$ cat src/rtl/alu_cmd_queue.sv
// -----------------------------------------------------------------------------
// alu_cmd_queue
//
// A command queue feeding a registered ALU output stage. The producer pushes
// {op, x, z} commands with a valid/ready handshake. The head of the queue is
// evaluated by the ALU, and the result is loaded into an output register. The
// consumer then takes each {y, err} result with a valid/ready handshake.
//
// Ports
//   clk        clock; all state changes on the rising edge
//   rst        synchronous, active-high reset; takes priority over every event
//   in_valid   producer has a command
//   in_ready   queue can accept a command (equals !full)
//   in_op      0 add, 1 sub, 2 mul (when MUL_EN), 3 invalid
//   in_x/in_z  operands, WIDTH bits each
//   out_valid  the output register holds a result
//   out_ready  consumer accepts the result
//   out_y      result, 2*WIDTH bits
//   out_err    the result came from an invalid op
//   count      number of queued entries; the output register is not counted
//   full/empty count == DEPTH / count == 0
//   reject     one-cycle pulse after the producer tried to push while full
//
// Parameters
//   WIDTH   operand width (>= 1)
//   DEPTH   queue entries (>= 2; need not be a power of two)
//   MUL_EN  1: op 2 multiplies; 0: op 2 is reported as invalid
// -----------------------------------------------------------------------------
module alu_cmd_queue #(
   parameter int WIDTH  = 8,
   parameter int DEPTH  = 4,
   parameter int MUL_EN = 1
) (
   input  logic                       clk,
   input  logic                       rst,
   input  logic                       in_valid,
   output logic                       in_ready,
   input  logic [1:0]                 in_op,
   input  logic [WIDTH-1:0]           in_x,
   input  logic [WIDTH-1:0]           in_z,
   output logic                       out_valid,
   input  logic                       out_ready,
   output logic [2*WIDTH-1:0]         out_y,
   output logic                       out_err,
   output logic [$clog2(DEPTH+1)-1:0] count,
   output logic                       full,
   output logic                       empty,
   output logic                       reject
);

   localparam int CW = $clog2(DEPTH + 1);
   localparam int PW = (DEPTH > 1) ? $clog2(DEPTH) : 1;
   localparam int EW = 2 + 2 * WIDTH;   // stored entry: {op, x, z}

   // Command storage. It has no reset: an entry is only read once the count
   // says it has been written.
   logic [EW-1:0]      mem_q [DEPTH];
   logic [DEPTH-1:0]   wr_en;

   logic [PW-1:0]      wr_ptr_q, wr_ptr_d;
   logic [PW-1:0]      rd_ptr_q, rd_ptr_d;
   logic [CW-1:0]      count_q, count_d;
   logic               out_valid_q, out_valid_d;
   logic [2*WIDTH-1:0] out_y_q, out_y_d;
   logic               out_err_q, out_err_d;
   logic               reject_q, reject_d;

   logic               full_w, empty_w;
   logic               push, pop;

   logic [EW-1:0]      head;
   logic [1:0]         head_op;
   logic [2*WIDTH-1:0] x_ext, z_ext;
   logic [2*WIDTH-1:0] alu_y;
   logic               alu_err;

   // ---------------- status and handshakes ----------------
   assign full_w  = (count_q == CW'(DEPTH));
   assign empty_w = (count_q == '0);

   // A full queue never accepts, even if a pop frees a slot on the same edge.
   assign push = in_valid && !full_w;
   // Refill the output register when it is empty or is being consumed now.
   assign pop  = !empty_w && (!out_valid_q || out_ready);

   // Per-entry write enables decoded from the write pointer.
   for (genvar gi = 0; gi < DEPTH; gi++) begin : g_wr_en
      assign wr_en[gi] = push && (wr_ptr_q == PW'(gi));
   end

   always_ff @(posedge clk) begin
      for (int i = 0; i < DEPTH; i++) begin
         if (wr_en[i]) begin
            mem_q[i] <= {in_op, in_x, in_z};
         end
      end
   end

   // ---------------- ALU on the head entry ----------------
   assign head    = mem_q[rd_ptr_q];
   assign head_op = head[EW-1 -: 2];
   assign x_ext   = {{WIDTH{1'b0}}, head[2*WIDTH-1 -: WIDTH]};
   assign z_ext   = {{WIDTH{1'b0}}, head[WIDTH-1:0]};

   always_comb begin
      alu_y   = '0;
      alu_err = 1'b0;
      case (head_op)
         2'd0: alu_y = x_ext + z_ext;
         // The wrap modulo 2^(2*WIDTH) gives the two's-complement result.
         2'd1: alu_y = x_ext - z_ext;
         2'd2: begin
            if (MUL_EN != 0) begin
               // The operands are zero-extended, so the full product fits.
               alu_y = x_ext * z_ext;
            end else begin
               alu_err = 1'b1;
            end
         end
         default: alu_err = 1'b1;
      endcase
   end

   // ---------------- next-state logic ----------------
   always_comb begin
      wr_ptr_d    = wr_ptr_q;
      rd_ptr_d    = rd_ptr_q;
      count_d     = count_q;
      out_valid_d = out_valid_q;
      out_y_d     = out_y_q;
      out_err_d   = out_err_q;
      reject_d    = in_valid && full_w;

      if (push) begin
         wr_ptr_d = (wr_ptr_q == PW'(DEPTH - 1)) ? '0 : wr_ptr_q + PW'(1);
      end

      if (pop) begin
         rd_ptr_d    = (rd_ptr_q == PW'(DEPTH - 1)) ? '0 : rd_ptr_q + PW'(1);
         out_valid_d = 1'b1;
         out_y_d     = alu_y;
         out_err_d   = alu_err;
      end else if (out_ready) begin
         // The result is consumed and nothing replaces it. The data is kept.
         out_valid_d = 1'b0;
      end

      case ({push, pop})
         2'b10:   count_d = count_q + CW'(1);
         2'b01:   count_d = count_q - CW'(1);
         default: count_d = count_q;
      endcase
   end

   // ---------------- state registers ----------------
   always_ff @(posedge clk) begin
      if (rst) begin
         wr_ptr_q    <= '0;
         rd_ptr_q    <= '0;
         count_q     <= '0;
         out_valid_q <= 1'b0;
         out_y_q     <= '0;
         out_err_q   <= 1'b0;
         reject_q    <= 1'b0;
      end else begin
         wr_ptr_q    <= wr_ptr_d;
         rd_ptr_q    <= rd_ptr_d;
         count_q     <= count_d;
         out_valid_q <= out_valid_d;
         out_y_q     <= out_y_d;
         out_err_q   <= out_err_d;
         reject_q    <= reject_d;
      end
   end

   // ---------------- outputs ----------------
   assign in_ready  = !full_w;
   assign full      = full_w;
   assign empty     = empty_w;
   assign count     = count_q;
   assign out_valid = out_valid_q;
   assign out_y     = out_y_q;
   assign out_err   = out_err_q;
   assign reject    = reject_q;

endmodule

$ cat config.mk
export PLATFORM = asap7
export DESIGN_NAME = alu_cmd_queue
export DESIGN_NICKNAME = d
export VERILOG_FILES = /design/src/rtl/alu_cmd_queue.sv
export SDC_FILE = /design/constraint.sdc
export NUM_CORES = 1
export LEC_CHECK = 0
export BUFFER_PORTS_ARGS = -buffer_cell BUFx3_ASAP7_75t_R
export CAP_MARGIN = 20
export CORE_MARGIN = 1
export CORE_UTILIZATION = 55
export CORNER = TC
export DETAILED_ROUTE_END_ITERATION = 10
export GPL_TIMING_DRIVEN = 0
export PLACE_DENSITY = 0.77
export SYNTH_ARGS = -nofsm -noshare
export SYNTH_HDL_FRONTEND = slang
export SYNTH_SLANG_ARGS = --single-unit
$ cat constraint.sdc
# times in ps, capacitances in fF
create_clock -name clk -period 790 [get_ports clk]
set_input_delay 39.5 -clock clk [delete_from_list [all_inputs] [get_ports clk]]
set_output_delay 39.5 -clock clk [all_outputs]
set_load 2 [all_outputs]
==> run summary, run 1 <==
Outcome: finished, final reports clean
FF-to-FF End: out_y[15]
Clock sink count: 100
DP HPWL: 1470 um
YS warnings: 1
DRC viols: 0
Area leader, netlist: DFFHQNx1
RSZ-0062 raised after global routing: true
Routed via count: 7,197
Fraction of registers with async set/reset: 0
Clock root buffer: BUFx4
Total Routing Usage GR: 0.0986
Die height: 15.7 um
Most numerous cell in the Yosys netlist: INVx1
Non-filler cells, final: 1,065
Synth top area share: 0.283
Critical path type: flip-flop to flip-flop
I/O pins: 47
Share of layout cells above drive strength 1: 0.418
Die Width: 15.7 um
Routed len/inst: 1.87 um
Slew @ Worst Pin: 114 ps
Final hold violations: 0
Placed Instances: 975
# nets final: 1,027
Initial DRC count: 189
Largest net degree at the start of global routing: 17
Avg Cell Area, Syn: 0.124 um^2
CTS clk-pin slew, worst paths: 30 ps
Drt pass-1 iters: 4
HP Class: primary input to flip-flop
Crit-path max FO: 7
Synth Flop Type: DFFHQNx1
TNS Setup: 0 ps
First-pass GRT wire length: 3140 um
Dpl ws: -73.1 ps
R2R Setup Slk: 17 ps
Initial Utilization: 0.560
Final wirelength: 1990 um
Register area share after synthesis: 0.283
Vias per cell: 6.76
Clock buffer depth: 2
TritonCTS Buffers: 9
# rows: 50
Worst setup margin: 17.5 ps
CORE AREA: 184 um^2
Hold wc startpoint: rst
Final ANT Viol Nets: 0
Final worst path period share: 0.978
Hold_ws: 5.14 ps
Die ar.: 246 um^2
Cell area after synthesis: 103 um^2
R2R depth: 23
Endpoints failing setup: 0
WP data arrival: 837 ps
Latest clock arrival within the worst-skew pair: 68 ps
Tmin final: 773 ps
Fmax: 1.29 GHz
Max-Cap Viols: 0
Vias in the first global route: 6,605
Fin. max-slew vios: 0
Global placer's final weighted congestion: 0.551
Hold Path Depth: 3
GRT overflow: 0
Post-Syn Instances: 829
Area Overhead vs Synth: 16.5%
PortBufs: 46
Most frequent cells after synthesis: 117 x INVx1, 100 x DFFHQNx1, 89 x AO21x1
CTS tree: built
Crit path required time: 855 ps
Syn Nets: 896
CP Launch Type: flip-flop
Main area contributors after synthesis: DFFHQNx1 28%, FAx1 8.9%, AO21x1 7.6%
CP Capture Type: flip-flop
Post-synthesis register bit count: 100
Clock skew: 5.82 ps
Rel. slew slack: 0.643
Synth unique cells: 45
N_diodes: 0
H-tree Lvls: 3
metal layers:
layer / routed length [um] / track usage / share of wire
M2: 751 / 0.232 / 0.38
M7: 0 / 0 / 0
M4: 185 / 0.0176 / 0.093
M3: 1010 / 0.206 / 0.51
M5: 43 / 0.0215 / 0.022
M6: 0 / 0 / 0
kinds of logic (layout without fill, tap and decap cells):
logic type	after synthesis	in the layout	share of synthesized area
AOI/OAI and AO/OA	193	193	0.208
xor gates and xnor gates	51	51	0.0806
adders and majority gates	61	61	0.110
buffers and inverters	167	303	0.0948
DFF	100	100	0.283
and+or+nand+nor	257	257	0.224
per-stage QoR:
step / instance area, um^2 / util
finish: 120 / 0.653
CTS: 116 / 0.631
global placement: 110 / 0.598
floorplan: 103 / -
global route: 120 / 0.653
detailed placement: 110 / 0.598
registers in the layout, summed over array words and instances (netlist names), named ones only:
register,flops
wr_ptr_q,2
out_y,16
out_err,1
mem_q,72
reject,1
count,3
rd_ptr_q,2
out_valid,1
cell type report:
cell class,instances,area [um^2]
multi-input combinational,562,64.5
inverter,120,5.35
fill,954,63.8
buffer,44,4.90
sequential,100,29.2
tap,100,2.92
clock inverter,3,0.467
timing repair buffer,123,10.8
clock buffer,13,1.84
worst max-delay path by stage:
stage | from | endpoint | cells past startpoint
final | flip-flop | out_y[15] | 23
after CTS | flip-flop | out_y[14] | 23
after floorplan | flip-flop | out_y[14] | 22
after global placement | flip-flop | out_y[14] | 22
after detailed placement | flip-flop | out_y[14] | 22
after global routing | flip-flop | out_y[12] | 23
worst max-delay path: stages, from the launching register on:
cell,delay [ps]
DFFHQNx2,67
BUFx3,24
BUFx6f,19
BUFx12f,20
BUFx12f,18
OA211x2,30
AO21x2,32
BUFx6f,23
NAND2x1,15
FAx1,58
XNOR2x2,46
FAx1,62
FAx1,32
INVx1,20
FAx1,30
FAx1,46
MAJx2,38
MAJx2,27
OAI21x1,12
AO21x2,26
MAJx2,27
MAJx2,27
OR3x1,28
OA211x2,37
timing repair:
| item | 4_1_cts | 5_1_grt |
|---|---|---|
| gates cloned | 0 | 3 |
| endpoints found under the hold margin | 77 | 0 |
| endpoints found under the setup margin | 6 | 3 |
| resized for setup | 15 | 30 |
| pin swaps | 12 | 31 |
| hold buffers | 23 | 0 |
| setup buffers | 20 | 31 |
cells in the final DEF (no fill, tap or decap), drive strengths merged, types with 2 or more instances in the layout:
cell	n
BUF	180
INV	122
DFFHQN	100
AO21	89
NOR2	87
AND2	62
NAND2	60
FA	45
OA211	37
XNOR2	34
OA21	18
XOR2	17
OR2	17
MAJ	16
AND3	16
OAI21	11
OR3	9
AO211	8
AO221	7
AOI21	6
OAI22	5
AO22	4
OR4	2
AO32	2
AND4	2
AOI221	2
Power of run 1 is left out: the tool's default activity adds up to more than one toggle a clock period on the data nets, which glitch-free logic cannot reach.
==> run 2, diff against run 1 <==
CORE_MARGIN = 3   (was 1)
==> run 2 against run 1 <==
Net effect:
- utilization grew 0.81 points
- non-clock buffer count shrank 4
- fmax grew 0.76%
- critical path type unchanged
==> run summary, run 2 (synthesis gave the netlist of run 1 again) <==
Max FFs per register: 72 (unchanged)
Die Width: 19.7 um (+26%)
CP peak stage delay: 70 ps (+2 ps)
GRT overflow: 0 (unchanged)
Reg with most FFs: mem_q
CORE AREA: 180 um^2 (-2.0%)
H-tree Lvls: 3 (unchanged)
N_diodes: 0 (unchanged)
I/O pins: 47 (unchanged)
TritonCTS Buffers: 9 (unchanged)
Hold Path Depth: 3 (unchanged)
Latest clock arrival within the worst-skew pair: 69 ps (about the same)
Fmax: 1.30 GHz (+0.76%)
CTS clk-pin slew, worst paths: 33 ps (+3 ps)
HP Class: primary input to flip-flop
Crit-path slowest cell: DFFHQNx2
M3 Wirelength: 1070 um (+6.2%)
Routed via count: 7,117 (-1.1%)
Hold_ws: 5.27 ps (+0.126 ps)
Vias in the first global route: 6,321 (-4.3%)
Die height: 19.7 um (+26%)
First-pass GRT wire length: 3210 um (+2.2%)
Initial DRC count: 181 (-4.2%)
Most frequent cells in the layout: 115 x INVx1, 99 x DFFHQNx1, 91 x BUFx3
Clock skew: 4.99 ps (-0.821 ps)
Final wirelength: 2070 um (+4.2%)
PortBufs: 46 (unchanged)
# nets final: 1,023 (-0.39%)
Worst Path Buf+Inv: 4 (-2)
Final ANT Viol Nets: 0 (unchanged)
CP Capture Type: flip-flop
# rows: 49 (-2.0%)
Vias per cell: 6.72 (-0.55%)
R2R Setup Slk: 23 ps (+6 ps)
Slew @ Worst Pin: 141 ps (+26.8 ps)
Rel. slew slack: 0.559 (-0.0837)
Largest net degree at the start of global routing: 18 (+1)
Initial Utilization: 0.572 (+0.0114)
Drt pass-1 iters: 5 (+1)
Worst path cell trace: BUFx6f -> BUFx12f -> BUFx3 -> NAND2x1 -> OA211x2 -> OR2x2 -> BUFx4f -> NAND2x1 -> FAx1 -> FAx1 -> XOR2x2 -> FAx1 -> FAx1 -> FAx1 -> MAJx2 -> MAJx2 -> OAI21x1 -> AO21x2 -> MAJx2 -> MAJx2 -> OR3x1 -> OA211x2
Critical path type: flip-flop to flip-flop
Share of layout cells above drive strength 1: 0.415 (-0.00242)
Clock buffer depth: 2 (unchanged)
WP data arrival: 839 ps (about the same)
Die ar.: 387 um^2 (+58%)
Endpoints failing setup: 0 (unchanged)
DRC viols: 0 (unchanged)
Final worst path period share: 0.970 (-0.00739)
Final hold violations: 0 (unchanged)
DP HPWL: 1540 um (+5.3%)
R2R depth: 22 (-4.3%)
CP Launch Type: flip-flop
Fin. max-slew vios: 0 (unchanged)
Outcome: finished, final reports clean
Clock root buffer: BUFx4
Global placer's final weighted congestion: 0.545 (-1.1%)
Wire length on M4: 200 um (+8.1%)
Hold wc startpoint: in_z[2]
M2 wire length: 761 um (+1.3%)
Crit path required time: 862 ps (+7 ps)
Total Routing Usage GR: 0.0631 (-0.0355)
Area Overhead vs Synth: 15.6%
CTS tree: built
Commonest non-fill, non-tap cell in the layout: INVx1
Crit-path max FO: 10 (+3)
Routed len/inst: 1.96 um (+4.8%)
Clock sink count: 100 (unchanged)
Dominant delay contributor by cell family on the critical path: adder cells
FF-to-FF End: out_y[15]
Most used cell, CP: FAx1
Hold Path End: mem_q[2][2]
Max-Cap Viols: 0 (unchanged)
Tmin final: 767 ps (-5.84 ps)
-- run 2: worst max path at each step --
stage | from | endpoint | slack, ps | cells after the start
CTS | flip-flop | out_y[14] | -0.2 | 23
finish | flip-flop | out_y[15] | 23 | 22
global placement | flip-flop | out_y[14] | -68 | 22
global route | flip-flop | out_y[15] | -3 | 22
floorplan | flip-flop | out_y[14] | 2 | 22
detailed placement | flip-flop | out_y[14] | -75 | 22
-- run 2: layer usage --
metal	share of wire	GRT usage
M6	0	0
M7	0	0
M5	0.019	0.0104
M3	0.52	0.132
M4	0.097	0.0177
M2	0.37	0.143
-- run 2: repair_timing --
action,4_1_cts,5_1_grt
pin swaps,15,26
gates resized for setup,10,24
hold buffers,24,0
setup buffers,11,36
endpoints found under the setup margin,6,5
cloned,0,2
hold endpoints to repair,77,0
-- run 2: cell type report --
cell class	instances	area [um^2]
plain buffers	44	4.75
repair buffers	119	10.3
well taps	98	2.86
flip-flops and latches	100	29.2
multi-input cells	562	64.4
clock buffers	11	1.47
clock inverters	5	0.685
inverters	120	5.37
fillers	955	61.1
-- run 2: worst min-delay path, cell delays in order --
cell and delay, ps:
BUFx2 15, BUFx3 18, AO21x1 20
-- run 2: per-stage QoR --
step	instances	TNS, ps	cell area, um^2	utilization	worst slack, ps
after global routing	1059	-8.30	119	0.661	-3.22
after floorplan	829	0	103	-	1.97
after global placement	973	-234	110	0.610	-67.5
after detailed placement	973	-267	110	0.610	-75.2
after CTS	1023	-0.173	115	0.638	-0.173
final	1059	0	119	0.661	23.3
Power of run 2 is left out for the same reason.
==> run 3, diff against run 2 <==
PLACE_DENSITY = 0.74   (was 0.77)
clock period = 810 ps   (was 790 ps; I/O delays follow)
==> run 3 against run 2 <==
Net effect:
- sequential share of layout area increased by 0.44 points
- via count increased by 0.96%
- critical endpoint unchanged
- die area unchanged
- utilization decreased by 1.2 points
- clock skew increased by 1.1 ps
- final area decreased by 1.8%
- largest cell class unchanged
==> run summary, run 3 (synthesis gave the netlist of run 1 again) <==
Final worst path period share: 0.972 (+0.00129)
Final ANT Viol Nets: 0 (unchanged)
Initial DRC count: 155 (-14%)
Crit path required time: 882 ps (+20 ps)
Slew @ Worst Pin: 138 ps (-3.03 ps)
H-tree Lvls: 3 (unchanged)
Clock root buffer: BUFx4
Clock buffer depth: 2 (unchanged)
# rows: 49 (unchanged)
Max-Cap Viols: 0 (unchanged)
CP Launch Type: flip-flop
Final wirelength: 2110 um (+2.0%)
Tmin final: 787 ps (+20.5 ps)
Post-layout util: 0.649 (-0.0117)
Drt pass-1 iters: 4 (-1)
DRC viols: 0 (unchanged)
Hold_ws: 5.71 ps (+0.440 ps)
Total Routing Usage GR: 0.0656 (+0.00249)
Routed len/inst: 2.05 um (+4.7%)
Vias in the first global route: 6,698 (+6.0%)
Clock sink count: 100 (unchanged)
Routed via count: 7,185 (+0.96%)
Rel. slew slack: 0.569 (+0.00945)
Latest clock arrival within the worst-skew pair: 70 ps (about the same)
CP Capture Type: flip-flop
First-pass GRT wire length: 3340 um (+4.0%)
CP peak stage delay: 69 ps (about the same)
GRT overflow: 0 (unchanged)
DP HPWL: 1630 um (+5.9%)
CTS tree: built
Critical path type: flip-flop to flip-flop
Initial Utilization: 0.572 (unchanged)
Die Width: 19.7 um (unchanged)
Outcome: finished, final reports clean
Crit-path slowest cell: DFFHQNx2
Vias per cell: 6.97 (+3.7%)
Final hold violations: 0 (unchanged)
Fmax: 1.27 GHz (-2.6%)
Fin. max-slew vios: 0 (unchanged)
HP Class: primary input to flip-flop
Largest net degree at the start of global routing: 18 (unchanged)
Crit-path max FO: 10 (unchanged)
Most frequent cells in the layout: 115 x INVx1, 99 x DFFHQNx1, 88 x AO21x1
Max FFs per register: 72 (unchanged)
Commonest non-fill, non-tap cell in the layout: INVx1
Die ar.: 387 um^2 (unchanged)
Global placer's final weighted congestion: 0.549 (+0.70%)
PortBufs: 46 (unchanged)
# nets final: 995 (-2.7%)
CTS clk-pin slew, worst paths: 34 ps (+2 ps)
I/O pins: 47 (unchanged)
Clock skew: 6.13 ps (+1.13 ps)
Endpoints failing setup: 0 (unchanged)
Share of layout cells above drive strength 1: 0.394 (-0.0208)
Reg with most FFs: mem_q
CORE AREA: 180 um^2 (unchanged)
N_diodes: 0 (unchanged)
Area Overhead vs Synth: 13.5%
Worst path cell trace: BUFx6f -> BUFx6f -> BUFx12f -> NAND2x1 -> OA211x2 -> AO21x2 -> BUFx6f -> BUFx6f -> BUFx3 -> AND2x2 -> FAx1 -> XOR2x2 -> FAx1 -> FAx1 -> FAx1 -> MAJx2 -> MAJx2 -> OAI21x1 -> AO21x1 -> MAJx2 -> MAJx2 -> OR3x1 -> OA211x2
Die height: 19.7 um (unchanged)
TritonCTS Buffers: 9 (unchanged)
WP data arrival: 859 ps (+20 ps)
## run 3: cell count changes in the layout (fill, tap and decap cells not counted), sizes merged
cell / previous run / this run
BUF: 174 / 148
INV: 124 / 122
## run 3: layout make-up
cell class / count / area [um^2]
Multi-Input combinational cell: 562 / 64.3
Fill cell: 954 / 63.2
Sequential cell: 100 / 29.2
Timing Repair Buffer: 90 / 7.64
Inverter: 120 / 5.35
Buffer: 45 / 4.84
Tap cell: 98 / 2.86
Clock buffer: 13 / 2.07
Clock inverter: 3 / 0.569
## run 3: critical path: cells and delay by family, from the launching register on
kind	cells	cell delay, ps
adders and majority gates	8	337
and+or+nand+nor	3	58
AOI/OAI and AO/OA	5	144
DFF	1	69
buffers and inverters	6	124
xor gates and xnor gates	1	49
## run 3: timing repair
item | 4_1_cts | 5_1_grt
hold buffers | 24 | 0
setup buffers | 11 | 9
gates resized for setup | 2 | 29
pin swaps | 5 | 12
endpoints found under the hold margin | 77 | 0
setup endpoints to repair | 6 | 6
## run 3: worst paths after layout
path | to | cells past startpoint | start | slack, ps
hold reg to reg | flip-flop | 2 | rd_ptr_q[1] | 65
setup reg to reg | out_y[15] | 23 | flip-flop | 23
setup / recovery | out_y[15] | 23 | flip-flop | 23
hold / removal | mem_q[3][17] | 3 | in_op[1] | 6
## run 3: stage by stage
stage | cells | setup slack, ps | area [um^2] | TNS, ps
finish | 1031 | 22.9 | 117 | 0
global route | 1031 | -0.560 | 117 | -0.560
CTS | 1024 | 0.850 | 115 | 0
detailed placement | 973 | -78.8 | 110 | -268
global placement | 973 | -64.2 | 110 | -212
floorplan | 829 | 2.19 | 103 | 0
## run 3: routing by layer
metal  global-route usage  wire [um]  share of wire
M7                      0          0              0
M6                      0          0              0
M5                 0.0154         56          0.027
M4                 0.0150        174          0.082
M3                  0.146       1110           0.53
M2                  0.138        768           0.36
Power of run 3 is left out for the same reason.
